`src/rtl/rv32_alu_decode.sv`:
```
// RV32 ALU-op decoder feeding a 2-entry skid FIFO (head register + skid register).
// Decode is combinational on the input word; only the head entry drives the outputs.
module rv32_alu_decode (
  input  logic        clk,
  input  logic        rst,
  input  logic        in_valid,
  output logic        in_ready,
  input  logic [31:0] in_instr,
  input  logic [31:0] in_pc,
  input  logic        flush,
  output logic        out_valid,
  input  logic        out_ready,
  output logic [3:0]  alu_opsel,
  output logic [31:0] code_bus,
  output logic [31:0] pc,
  output logic        enable,
  output logic [4:0]  rd_addr,
  output logic [4:0]  rs1_addr,
  output logic [4:0]  rs2_addr,
  output logic        illegal,
  output logic [7:0]  illegal_cnt
);

  typedef struct packed {
    logic [3:0]  opsel;
    logic        en;
    logic        ill;
    logic [31:0] instr;
    logic [31:0] pc;
  } entry_t;

  entry_t     dec, head, skid;
  logic [1:0] count;
  logic       accept, consume;

  assign in_ready  = (count != 2'd2);
  assign out_valid = (count != 2'd0);
  assign accept    = in_valid & in_ready;
  assign consume   = out_valid & out_ready;

  always_comb begin
    dec       = '0;
    dec.instr = in_instr;
    dec.pc    = in_pc;
    dec.ill   = 1'b1;
    case (in_instr[6:0])
      7'b0110011: begin
        if (in_instr[31:25] == 7'b0000000) begin
          dec.ill = 1'b0;
          case (in_instr[14:12])
            3'b000:  dec.opsel = 4'd0;
            3'b111:  dec.opsel = 4'd2;
            3'b110:  dec.opsel = 4'd3;
            3'b100:  dec.opsel = 4'd4;
            3'b010:  dec.opsel = 4'd5;
            3'b011:  dec.opsel = 4'd6;
            default: dec.ill   = 1'b1;
          endcase
        end else if (in_instr[31:25] == 7'b0100000 && in_instr[14:12] == 3'b000) begin
          dec.ill   = 1'b0;
          dec.opsel = 4'd1;
        end
      end
      7'b0010011: begin
        dec.ill = 1'b0;
        case (in_instr[14:12])
          3'b000:  dec.opsel = 4'd7;
          3'b111:  dec.opsel = 4'd9;
          3'b110:  dec.opsel = 4'd10;
          3'b100:  dec.opsel = 4'd11;
          3'b010:  dec.opsel = 4'd12;
          3'b011:  dec.opsel = 4'd13;
          default: dec.ill   = 1'b1;
        endcase
      end
      7'b0110111: begin dec.ill = 1'b0; dec.opsel = 4'd14; end
      7'b0010111: begin dec.ill = 1'b0; dec.opsel = 4'd15; end
      default: dec.ill = 1'b1;
    endcase
    // illegal entries present opsel 0 with enable low
    if (dec.ill) dec.opsel = 4'd0;
    dec.en = ~dec.ill;
  end

  always_ff @(posedge clk or posedge rst) begin
    if (rst) begin
      count       <= 2'd0;
      head        <= '0;
      skid        <= '0;
      illegal_cnt <= 8'd0;
    end else begin
      // a flush-dropped input never counts as accepted
      if (accept && !flush && dec.ill && illegal_cnt != 8'hFF)
        illegal_cnt <= illegal_cnt + 8'd1;
      if (flush) count <= 2'd0;
      else begin
        case (count)
          2'd0: if (accept) begin head <= dec; count <= 2'd1; end
          2'd1: begin
            if (accept && consume) head <= dec;
            else if (accept) begin skid <= dec; count <= 2'd2; end
            else if (consume) count <= 2'd0;
          end
          2'd2: if (consume) begin head <= skid; count <= 2'd1; end
          default: count <= 2'd0;
        endcase
      end
    end
  end

  assign alu_opsel = head.opsel;
  assign enable    = head.en;
  assign illegal   = head.ill;
  assign code_bus  = head.instr;
  assign pc        = head.pc;
  assign rd_addr   = head.instr[11:7];
  assign rs1_addr  = head.instr[19:15];
  assign rs2_addr  = head.instr[24:20];

endmodule

```
`config.mk`:
```
export PLATFORM = asap7
export DESIGN_NAME = rv32_alu_decode
export DESIGN_NICKNAME = d
export VERILOG_FILES = /design/src/rtl/rv32_alu_decode.sv
export SDC_FILE = /design/constraint.sdc
export NUM_CORES = 1
export LEC_CHECK = 0
export ABC_AREA = 1
export BUFFER_PORTS_ARGS = -buffer_cell BUFx2_ASAP7_75t_R
export CELL_PAD_IN_SITES_DETAIL_PLACEMENT = 1
export CELL_PAD_IN_SITES_GLOBAL_PLACEMENT = 1
export CORE_ASPECT_RATIO = 0.5
export CORE_UTILIZATION = 35
export CORNER = BC
export CTS_CLUSTER_DIAMETER = 40
export DETAILED_ROUTE_END_ITERATION = 12
export GPL_TIMING_DRIVEN = 0
export HOLD_SLACK_MARGIN = 2.0
export PLACE_DENSITY = 0.72
export SLEW_MARGIN = 15
export SYNTH_ARGS = -nofsm -noshare
export SYNTH_HDL_FRONTEND = slang
export SYNTH_SLANG_ARGS = --single-unit
```
`constraint.sdc`:
```
# times in ps, capacitances in fF
create_clock -name clk -period 320 [get_ports clk]
set_clock_uncertainty 10 [all_clocks]
set_input_delay 0 -clock clk [delete_from_list [all_inputs] [get_ports clk]]
set_output_delay 0 -clock clk [all_outputs]
set_load 1 [all_outputs]
```
# Yosys cells after proc, flatten, opt, wreduce, memory -nomap -nowiden
# Cells that the tools add are included.
# classes
n_bitwise	5
n_mux	21
n_addsub	1
n_eq_ne	21
reduce_logical	16
# ops
op	count
$mux W70	3
$pmux W70 S3	1
$pmux W4 S6	1
$eq A7 B6 Y1 const B	3
$pmux W4 S4	1
$pmux W3 S5	1
$eq A7 B5 Y1 const B	2
$mux W2	6
$eq A3 B3 Y1 const B	3
$ne A3 B3 Y1 const B	3
$add A8 B1 Y8 const B	1
$mux W4	2
$ne A2 B2 Y1 const B	4
$ne A8 B8 Y1 const B	1
$reduce_and A4 Y1	2
$logic_not A7 Y1	1
$eq A3 B2 Y1 const B	2
$pmux W2 S3	1
$reduce_or A6 Y1	1
$logic_and A1 B1 Y1	5
$reduce_and A5 Y1	1
$mux W1	4
$ne A4 B4 Y1 const B	1
$logic_not A3 Y1	1
10 further kinds	13
# word_totals
ff_bits	150
word_cells	76
input_bits	69

# Longest topological paths before layout
# Gate-level depths: netlist of run 1.
# logic_depth
depth_word	8
mapped_depth	10

# Least setup slack after synthesis of run 1
# OpenSTA, ideal clock, no wires.
# synth_path
path_type	reg-to-reg
startpoint	register count[1]
endpoint	register head, in the netlist code_bus[10]
setup_time_ps	14.7
required_ps	295.3
t_arrival_ps	176.5
path_slack_ps	118.8
path_stages_with_launch	9
path_cell_list	DFFASRHQNx1 -> INVx2 -> NOR2x1 -> OA21x2 -> NOR2x2 -> BUFx6f -> BUFx4f -> AND3x1 -> AO21x2
# synth_between
elab_chain_cells	5
word_cells_on_any_way	14
classes_between	eq/ne (6); mux (1); bitwise (2); reduce/logical (5)
# synth_rtl
element	line	rtl
from (decl)	33	logic [1:0] count;
from (signal assigned)	87	count <= 2'd0;
from (signal assigned)	95	if (flush) count <= 2'd0;
from (signal assigned)	98	2'd0: if (accept) begin head <= dec; count <= 2'd1; end
$ne A2 B2 Y1 or $reduce_bool A2 Y1 (tied branches)	36, 37	
$and A1 B1 Y1 (on tied branches)	38, 39	
$logic_and A1 B1 Y1	100	if (accept && consume) head <= dec;
$ne A2 B2 Y1 (no line)	n/a	
$reduce_and A5 Y1 (no line)	n/a	
to (signal assigned)	98	
to (signal assigned)	100	
to (signal assigned)	104	2'd2: if (consume) begin head <= skid; count <= 2'd1; end
to (decl)	32	entry_t dec, head, skid;
# Several ways; a longest one is shown, not always the timed one.
# A chain may end at the register's enable or synchronous reset.

# Final worst setup path of run 1
# layout_path
startpoint	register count[1]
endpoint	register head, in the netlist code_bus[18]
# The elaborated chain is that of the path after synthesis.

==> results.json, run 1 <==
{
  "drive_gt1_share_pct": 42.9,
  "track_usage_pct": 9.42,
  "crit_type": "register to register",
  "die_y_um": 14.9,
  "ys_types": 25,
  "p_per_area_mw_per_mm2": 19800,
  "ys_ff_latch": 150,
  "arrival_ps": 275,
  "final_hold_viol_count": 0,
  "yosysTopAreaCellShare_pct": 48.5,
  "die_w_um": 27.9,
  "synth.area.top_cells": "DFFASRHQNx1 (49%), AO21x1 (15%), NOR2x1 (12%)",
  "grt_pass1_vias": 10100,
  "cts-buffers-inserted": 17,
  "crit_fanout": 10,
  "cts_resized": 0,
  "max_freq_mhz": 4160,
  "grt_setup_unrepaired": "no",
  "vias_per_cell": 6.22,
  "gp_congestion": 0.563,
  "drv_cap": 0,
  "dp_slack_ps": 93.0,
  "status": "complete, no violations",
  "htreeDepth": 4,
  "wl_m4_um": 189,
  "worstPathRequired_ps": 355,
  "drtAntennaViolNets": 0,
  "finish.instance_area_um2": 173,
  "root_buffer": "BUFx8",
  "first_pass_iters": 4,
  "row_count": 47,
  "cts_tree": "built",
  "grt_pass1_wl_mm": 5.05,
  "slew_headroom_pct": 63.6,
  "numClockSinks": 150,
  "n_antenna_cell": 0,
  "dp.cells": 1286,
  "core_um2": 328,
  "routed-wl-m3_mm": 1.75,
  "final_nets": 1613,
  "wl_m2_mm": 1.21,
  "hp-class": "input port to register",
  "num_vias": 10400,
  "wl_mm": 3.29,
  "tns_ps": 0,
  "finalMaxSlewViolations": 0,
  "clockBufferDepth": 2,
  "start_kind": "register",
  "fin_crit_sh_pct": 75.0,
  "fillCellCount": 2463,
  "ios": 164,
  "synthesis.area_um2": 117,
  "grt_use_m4_pct": 1.89,
  "syn2layout_area_growth_pct": 47.8,
  "dp_hpwl_mm": 2.13,
  "grt_start_max_net_pins": 50,
  "clock_latency_ps": 62,
  "grt_overflow": 0,
  "power.leakage_nw": 85.9,
  "setup_viol": 0,
  "period_minus_slack_ps": 240,
  "cts.clk_slew.worst_paths_ps": 10,
  "ys_warn_count": 1,
  "fin_ws_ps": 79.9,
  "finalNonFillerCells": 1674,
  "yosysSeqAreaShare_pct": 48.5,
  "end_kind": "register",
  "worst_pin_slew_ps": 117,
  "yosys.area.top_type": "DFFASRHQNx1",
  "initial_utilization_pct": 35.8,
  "use_m3_pct": 20.4,
  "reg2reg_setup_slack_ps": 80,
  "busiest_layer": "M3",
  "die_area_um2": 416,
  "routedWlPerCell_um": 1.96,
  "syn_avg_cell_area_um2": 0.137,
  "drtIter0Drc": 205,
  "placed_cell_area_um2": 140,
  "numPortBuffers": 163,
  "hold-worst-slack_ps": 2.25,
  "gr-usage-m2_pct": 19.9,
  "ir_drop_v": 0.00658,
  "netlist_instances": 853,
  "drc": 0
}
## final timing paths
kind                              startpoint  cells after the start      endpoint
worst min-delay path            in_instr[13]                      6      skid[45]
max in group asynchronous                rst                      9       skid[5]
worst max-delay path                count[1]                      8  code_bus[18]
min in group asynchronous                rst                      7      skid[21]
worst min register to register      skid[66]                      1      skid[66]
worst max register to register      count[1]                      8  code_bus[18]
## layout by cell type (no fill, tap or decap), types with 4 or more instances in the layout
master       instances
OA21x2               6
NAND2x1             29
BUFx8                4
AND2x2               8
BUFx6f              14
BUFx3               11
NOR2x2               4
OAI21x1             22
NOR3x1               4
AND3x1              66
BUFx2              564
NOR2x1             158
NAND3x1             11
INVx1               95
INVx3                7
AO21x2              10
DFFASRHQNx1        150
XOR2x2               5
BUFx16f             19
INVx2                5
AO21x1             199
TIEHIx1            150
## cell usage after synthesis
cell type	number
NOR2x2	4
AO21x2	10
XOR2x2	5
AND2x2	8
NAND2x2	3
NAND3x1	11
BUFx3	11
AOI21x1	3
INVx4	1
OA21x2	6
TIEHIx1	1
NAND2x1	29
BUFx4f	3
NOR2x1	158
DFFASRHQNx1	150
AO21x1	199
INVx2	5
NOR3x1	4
INVx3	1
AND3x1	66
BUFx6f	14
OAI21x1	22
AOI22x1	1
INVx1	96
BUFx2	42
## cell type report
type | instances | area [um^2] | share of cell area (%)
inverters | 103 | 4.68 | 2.70
multi-input cells | 529 | 49.2 | 28.4
repair buffers | 523 | 38.9 | 22.5
tie cells | 150 | 6.56 | 3.79
well taps | 118 | 3.44 | 1.99
flip-flops and latches | 150 | 56.9 | 32.8
plain buffers | 70 | 6.42 | 3.71
clock buffers | 25 | 6.68 | 3.86
clock inverters | 6 | 0.452 | 0.261
## routing by layer
metal | vias to the layer above | part of all wire [%]
M6 | 0 | 0
M1 | 3950 | -
M2 | 5778 | 37
M5 | 0 | 4.3
M3 | 519 | 53
M4 | 168 | 5.7
M7 | - | 0
## repair_timing
item | CTS | global route
setup endpoints to repair | 0 | 0
hold endpoints to repair | 294 | 96
setup buffers | 0 | 0
hold buffers | 264 | 93
## where the power goes
part           switching, mW  internal (mW)  leakage, nW
clock                  0.318          0.598         6.91
sequential             0.183           1.05         17.2
combinational          0.556          0.726         61.7
## kinds of logic (layout without fill, tap and decap cells)
family	Yosys count	count (layout)	synth area share [%]
other cells	1	150	0.0373
xor+xnor	5	5	0.685
flops	150	150	48.5
compound gates	241	241	18.9
simple gates	283	283	22.4
buf+inv	173	727	9.45
## registers in the layout, summed over array words and instances, names as in the netlist
register     flops
illegal          1
skid            70
code_bus        32
count            2
pc              32
illegal_cnt      8
alu_opsel        4
enable           1
## worst max-delay path, stage by stage, from the launching register on
cell,delay [ps]
DFFASRHQNx1,59
INVx2,15
NAND2x2,23
BUFx6f,22
BUFx2,27
AO21x1,19
AND3x1,18
AO21x1,12
BUFx2,13
## metrics by stage
| step | utilization (%) | power (mW) |
|---|---|---|
| after global routing | 52.9 | 3.54 |
| final | 52.9 | 3.43 |
| after global placement | 42.4 | 2.25 |
| after CTS | 50.8 | 3.40 |
| after detailed placement | 42.7 | 2.27 |
| after floorplan | - | 1.97 |
Note: power is estimated with default switching activity, not from simulation.
==> inputs of run 2 (changes only) <==
--- a/config.mk
+++ b/config.mk
@@ -5,7 +5,7 @@
 export SDC_FILE = /design/constraint.sdc
 export NUM_CORES = 1
 export LEC_CHECK = 0
-export ABC_AREA = 1
+export ABC_AREA = 0
 export BUFFER_PORTS_ARGS = -buffer_cell BUFx2_ASAP7_75t_R
 export CELL_PAD_IN_SITES_DETAIL_PLACEMENT = 1
 export CELL_PAD_IN_SITES_GLOBAL_PLACEMENT = 1
==> constraint.sdc (replaced) <==
# times in ps, capacitances in fF
create_clock -name clk -period 240 [get_ports clk]
set_clock_uncertainty 10 [all_clocks]
set_input_delay 0 -clock clk [delete_from_list [all_inputs] [get_ports clk]]
set_output_delay 0 -clock clk [all_outputs]
set_load 1 [all_outputs]
==> results.json, run 2 <==
{
  "status": "complete, no violations",
  "period_minus_slack_ps": 235,
  "busiest_layer": "M3",
  "vias_per_cell": 6.56,
  "max_freq_mhz": 4250,
  "rr_worst_depth": 8,
  "largest_reg_flops": 70,
  "row_count": 45,
  "yosysSeqAreaShare_pct": 52.3,
  "start_kind": "register",
  "grt_setup_unrepaired": "yes",
  "die_y_um": 14.5,
  "yosys.area.top_type": "DFFASRHQNx1",
  "ys_types": 34,
  "end_kind": "register",
  "drtIter0Drc": 211,
  "layout_common_cells": "BUFx2 (566), DFFASRHQNx1 (150), TIEHIx1 (150)",
  "slew_headroom_pct": 42.3,
  "synth-xor-area-share_pct": 0.791,
  "final_nets": 1485,
  "grt_start_max_net_pins": 61,
  "worstPathRequired_ps": 273,
  "drv_cap": 0,
  "netlist_instances": 738,
  "ys_warn_count": 1,
  "dp_hpwl_mm": 2.03,
  "dp_slack_ps": 9.87,
  "n_antenna_cell": 0,
  "synthesis.area_um2": 109,
  "drc": 0,
  "numPortBuffers": 160,
  "crit_path_max_incr_delay_ps": 39,
  "grt_pass1_wl_mm": 4.86,
  "first_pass_iters": 4,
  "drive_gt1_share_pct": 54.3,
  "clock_latency_ps": 62,
  "grt_pass1_vias": 9386,
  "max_flop_register": "skid",
  "finalNonFillerCells": 1519,
  "initial_utilization_pct": 35.9,
  "tns_ps": 0,
  "worst_pin_slew_ps": 185,
  "crit_fanout": 10,
  "ir_drop_v": 0.00735,
  "ys_ff_latch": 150,
  "cts-buffers-inserted": 17,
  "crit_chain": "BUFx3, NAND2x1, OR4x1, BUFx2, BUFx3, BUFx3, NAND2x1, OA21x2",
  "ys.flop_type": "DFFASRHQNx1",
  "finalMaxSlewViolations": 0,
  "dp.cells": 1139,
  "gr-usage-m2_pct": 20.0,
  "gp_congestion": 0.580,
  "yosysTopAreaCellShare_pct": 52.3,
  "track_usage_pct": 9.87,
  "reg2reg_setup_slack_ps": 5,
  "fin_ws_ps": 4.56,
  "async_flop_share_pct": 100,
  "use_m3_pct": 21.8,
  "placed_cell_area_um2": 130,
  "cts.clk_slew.worst_paths_ps": 12,
  "yosys-top-cells-count": "DFFASRHQNx1 (150), NAND2x1 (132), INVx1 (96), OA21x2 (77), AO21x1 (70)",
  "fillCellCount": 2201,
  "cp_common_cell": "BUFx3",
  "wl_mm": 3.37,
  "syn2layout_area_growth_pct": 50.0,
  "postCtsSetupBuffers": 0,
  "core_um2": 302,
  "drtAntennaViolNets": 0,
  "die_area_um2": 389,
  "worstHoldStart": "in_pc[11]",
  "hp-class": "input port to register",
  "path_buf_inv": 4,
  "htreeDepth": 4,
  "root_buffer": "BUFx8",
  "synth.area.top_cells": "DFFASRHQNx1 (52%), NAND2x1 (11%), OA211x2 (7.4%)",
  "grt_use_m4_pct": 2.53,
  "crit_slowest_cell": "DFFASRHQNx1",
  "die_w_um": 26.9,
  "grt_overflow": 0,
  "syn_avg_cell_area_um2": 0.147,
  "synth_compound_area_share_pct": 23.3,
  "synth.most_common_cell": "DFFASRHQNx1",
  "fin_crit_sh_pct": 98.1,
  "clockBufferDepth": 2,
  "p_per_area_mw_per_mm2": 20500,
  "finish.instance_area_um2": 163,
  "routedWlPerCell_um": 2.22,
  "synth_comb_area_leader": "compound AO/OA/AOI/OAI gates",
  "num_vias": 9970,
  "r2r-start": "count[1]",
  "min_to": "skid[11]",
  "numClockSinks": 150,
  "synthAdderAreaFrac_pct": 0,
  "synthSimpleGateAreaFrac_pct": 14.7,
  "arrival_ps": 269,
  "final_hold_viol_count": 0,
  "power.leakage_nw": 88.1,
  "cts_tree": "built",
  "setup_viol": 0,
  "min_path_cells": 7,
  "r2r_end": "skid[61]",
  "cp_top_family": "buffers and inverters",
  "layout_commonest_cell": "BUFx2",
  "ios": 164,
  "crit_type": "register to register"
}
run 2: changes by cell type after synthesis, sizes merged, moves of 7 or more:
cell	previous run	this run
NAND2	32	132
AND3	66	6
NAND3	11	0
AO21	209	70
OA21	6	77
OAI21	22	6
OR3	0	8
INV	103	96
OA211	0	69
NOR2	162	5
OR4	0	8
run 2: what timing repair did:
action / in CTS / in global routing
hold endpoints to repair: 250 / 86
setup endpoints to repair: 0 / 11
gates resized for setup: 0 / 1
hold buffers: 236 / 112
run 2: worst max path at each step:
stage | start | to | depth (start not counted)
detailed placement | count[1] | skid[60] | 8
global route | count[1] | skid[60] | 8
floorplan | count[1] | skid[31] | 8
global placement | count[1] | skid[60] | 8
CTS | count[1] | skid[1] | 8
finish | count[1] | skid[61] | 8
run 2: power by group:
part	internal (mW)	leakage [nW]	switching (mW)
registers	1.10	18.0	0.133
clock network	0.836	7.20	0.428
logic	0.482	63.0	0.360
run 2: kinds of logic (layout without fill, tap and decap cells):
kind of cell	Yosys count	count (layout)
buffers and inverters	165	707
and+or+nand+nor	178	178
other	1	150
AOI/OAI and AO/OA	239	239
DFF	150	150
xor gates and xnor gates	5	5
run 2: final cells by class:
cell class | instances | area (um^2) | area share (%)
Tap cell | 90 | 2.62 | 1.61
Clock inverter | 5 | 0.379 | 0.233
Clock buffer | 27 | 7.07 | 4.34
Inverter | 96 | 4.24 | 2.60
Sequential cell | 150 | 56.9 | 34.9
Multi-Input combinational cell | 422 | 42.2 | 25.9
Tie cell | 150 | 6.56 | 4.02
Timing Repair Buffer | 510 | 37.7 | 23.1
Buffer | 69 | 5.41 | 3.32
run 2: metal layers:
metal / vias to the layer above / wire (um)
M4: 164 / 229
M7: - / 0
M2: 5632 / 1150
M1: 3638 / -
M3: 536 / 1840
M6: 0 / 0
M5: 0 / 149
run 2: stage by stage:
stage	hold slack (ps)	util, %	power [mW]
6_report	3.94	53.9	3.34
5_1_grt	2.51	53.9	3.43
4_1_cts	-31.9	51.2	3.29
3_5_place_dp	7.73	43.0	1.93
3_3_place_gp	7.79	42.8	1.92
2_1_floorplan	-7.08	-	1.72
run 2: worst min-delay path, delay by kind of cell:
kind	cells	cell delay, ps
buf+inv	6	72
compound gates	1	16
==> inputs of run 3 (changes only) <==
==> constraint.sdc (replaced) <==
# times in ps, capacitances in fF
create_clock -name clk -period 235 [get_ports clk]
set_clock_uncertainty 10 [all_clocks]
set_input_delay 0 -clock clk [delete_from_list [all_inputs] [get_ports clk]]
set_output_delay 0 -clock clk [all_outputs]
set_load 1 [all_outputs]
==> results.json, run 3 (synthesized netlist as in run 2, its figures left out) <==
{
  "period_minus_slack_ps": 228,
  "end_kind": "register",
  "ir_drop_v": 0.00759,
  "fin_crit_sh_pct": 97.2,
  "syn2layout_area_growth_pct": 50.1,
  "drive_gt1_share_pct": 54.3,
  "final_nets": 1485,
  "dp_slack_ps": 4.87,
  "numClockSinks": 150,
  "max_freq_mhz": 4380,
  "crit_fanout": 10,
  "slew_headroom_pct": 43.9,
  "dp_hpwl_mm": 2.03,
  "first_pass_iters": 4,
  "worstPathRequired_ps": 269,
  "core_um2": 302,
  "start_kind": "register",
  "n_antenna_cell": 0,
  "drtIter0Drc": 209,
  "layout_common_cells": "BUFx2 (565), DFFASRHQNx1 (150), TIEHIx1 (150)",
  "fillCellCount": 2200,
  "gp_congestion": 0.580,
  "drc": 0,
  "fin_ws_ps": 6.51,
  "initial_utilization_pct": 35.9,
  "status": "complete, no violations",
  "die_y_um": 14.5,
  "max_flop_register": "skid",
  "cts-buffers-inserted": 17,
  "cts.clk_slew.worst_paths_ps": 12,
  "root_buffer": "BUFx8",
  "die_area_um2": 389,
  "grt_pass1_wl_mm": 4.87,
  "num_vias": 9880,
  "hold-worst-slack_ps": 3.07,
  "numPortBuffers": 160,
  "hp-class": "input port to register",
  "largest_reg_flops": 70,
  "final_hold_viol_count": 0,
  "finalMaxSlewViolations": 0,
  "grt_start_max_net_pins": 61,
  "cts_tree": "built",
  "clockBufferDepth": 2,
  "drtAntennaViolNets": 0,
  "crit_type": "register to register",
  "die_w_um": 26.9,
  "grt_pass1_vias": 9372,
  "setup_viol": 0,
  "arrival_ps": 262,
  "htreeDepth": 4,
  "p_per_area_mw_per_mm2": 20800,
  "track_usage_pct": 9.90,
  "row_count": 45,
  "grt_overflow": 0,
  "vias_per_cell": 6.50,
  "worst_pin_slew_ps": 179,
  "clock_latency_ps": 62,
  "ios": 164,
  "routedWlPerCell_um": 2.23,
  "wl_mm": 3.38,
  "layout_commonest_cell": "BUFx2",
  "drv_cap": 0,
  "power.leakage_nw": 88.3,
  "postCtsSetupBuffers": 0
}
-- run 3: changes by cell type in the layout (fill, tap and decap cells not counted) --
cell    change
BUFx6f      +1
BUFx3       -1
BUFx4f      +1
BUFx2       -1
-- run 3: per-stage QoR --
stage / instance area, um^2 / total power, mW / util [%] / std cells / TNS, ps
after floorplan: 115 / 1.76 / - / 887 / 0
after global placement: 130 / 1.96 / 42.8 / 1137 / 0
after detailed placement: 130 / 1.97 / 43.0 / 1139 / 0
after CTS: 155 / 3.35 / 51.2 / 1408 / 0
after global routing: 163 / 3.49 / 53.9 / 1519 / -0.754
final: 163 / 3.39 / 53.9 / 1519 / 0
-- run 3: path summary, 6_finish.rpt --
path                            depth (start not counted)  slack (ps)       from          end
worst max-delay path                                    8           7   count[1]     skid[37]
worst min-delay path                                    7           3  in_pc[11]     skid[11]
worst max register to register                          8           7   count[1]     skid[37]
worst min register to register                          1          28   skid[65]     skid[65]
max in group asynchronous                               9         114        rst        pc[1]
min in group asynchronous                               8           6        rst  code_bus[4]
-- run 3: final cells by class --
type | count | area, um^2 | area share, %
Sequential cell | 150 | 56.9 | 34.9
Multi-Input combinational cell | 422 | 42.2 | 25.9
Timing Repair Buffer | 510 | 37.7 | 23.1
Clock buffer | 27 | 7.07 | 4.34
Tie cell | 150 | 6.56 | 4.02
Buffer | 69 | 5.51 | 3.38
Inverter | 96 | 4.24 | 2.60
Tap cell | 90 | 2.62 | 1.61
Clock inverter | 5 | 0.379 | 0.232
-- run 3: per-layer routing --
layer  routed length [um]  share of wire (%)  vias up  track usage [%]
M3                   1850                 55      537             22.0
M6                      0                  0        0                0
M1                      -                  -     3638                -
M4                    218                6.4      161             2.48
M5                    144                4.3        0             3.49
M7                      0                  0        -                0
M2                   1170                 35     5544             20.0
-- run 3: worst max-delay path, cell delays in order (launching register included) --
cell         delay (ps)
DFFASRHQNx1          38
BUFx3                20
NAND2x1              20
OR4x1                17
BUFx2                22
BUFx4f               23
BUFx3                23
OA21x2               19
BUFx2                13
-- run 3: what timing repair did --
item                                   in CTS  in global routing
gates resized for setup                     0                  5
setup endpoints to repair                   0                 11
hold buffers                              237                111
endpoints found under the hold margin     250                 84
-- run 3: report_power, final --
part	internal, mW	switching [mW]	total, mW
clock network	0.854	0.435	1.29
logic	0.483	0.365	0.848
registers	1.12	0.136	1.26
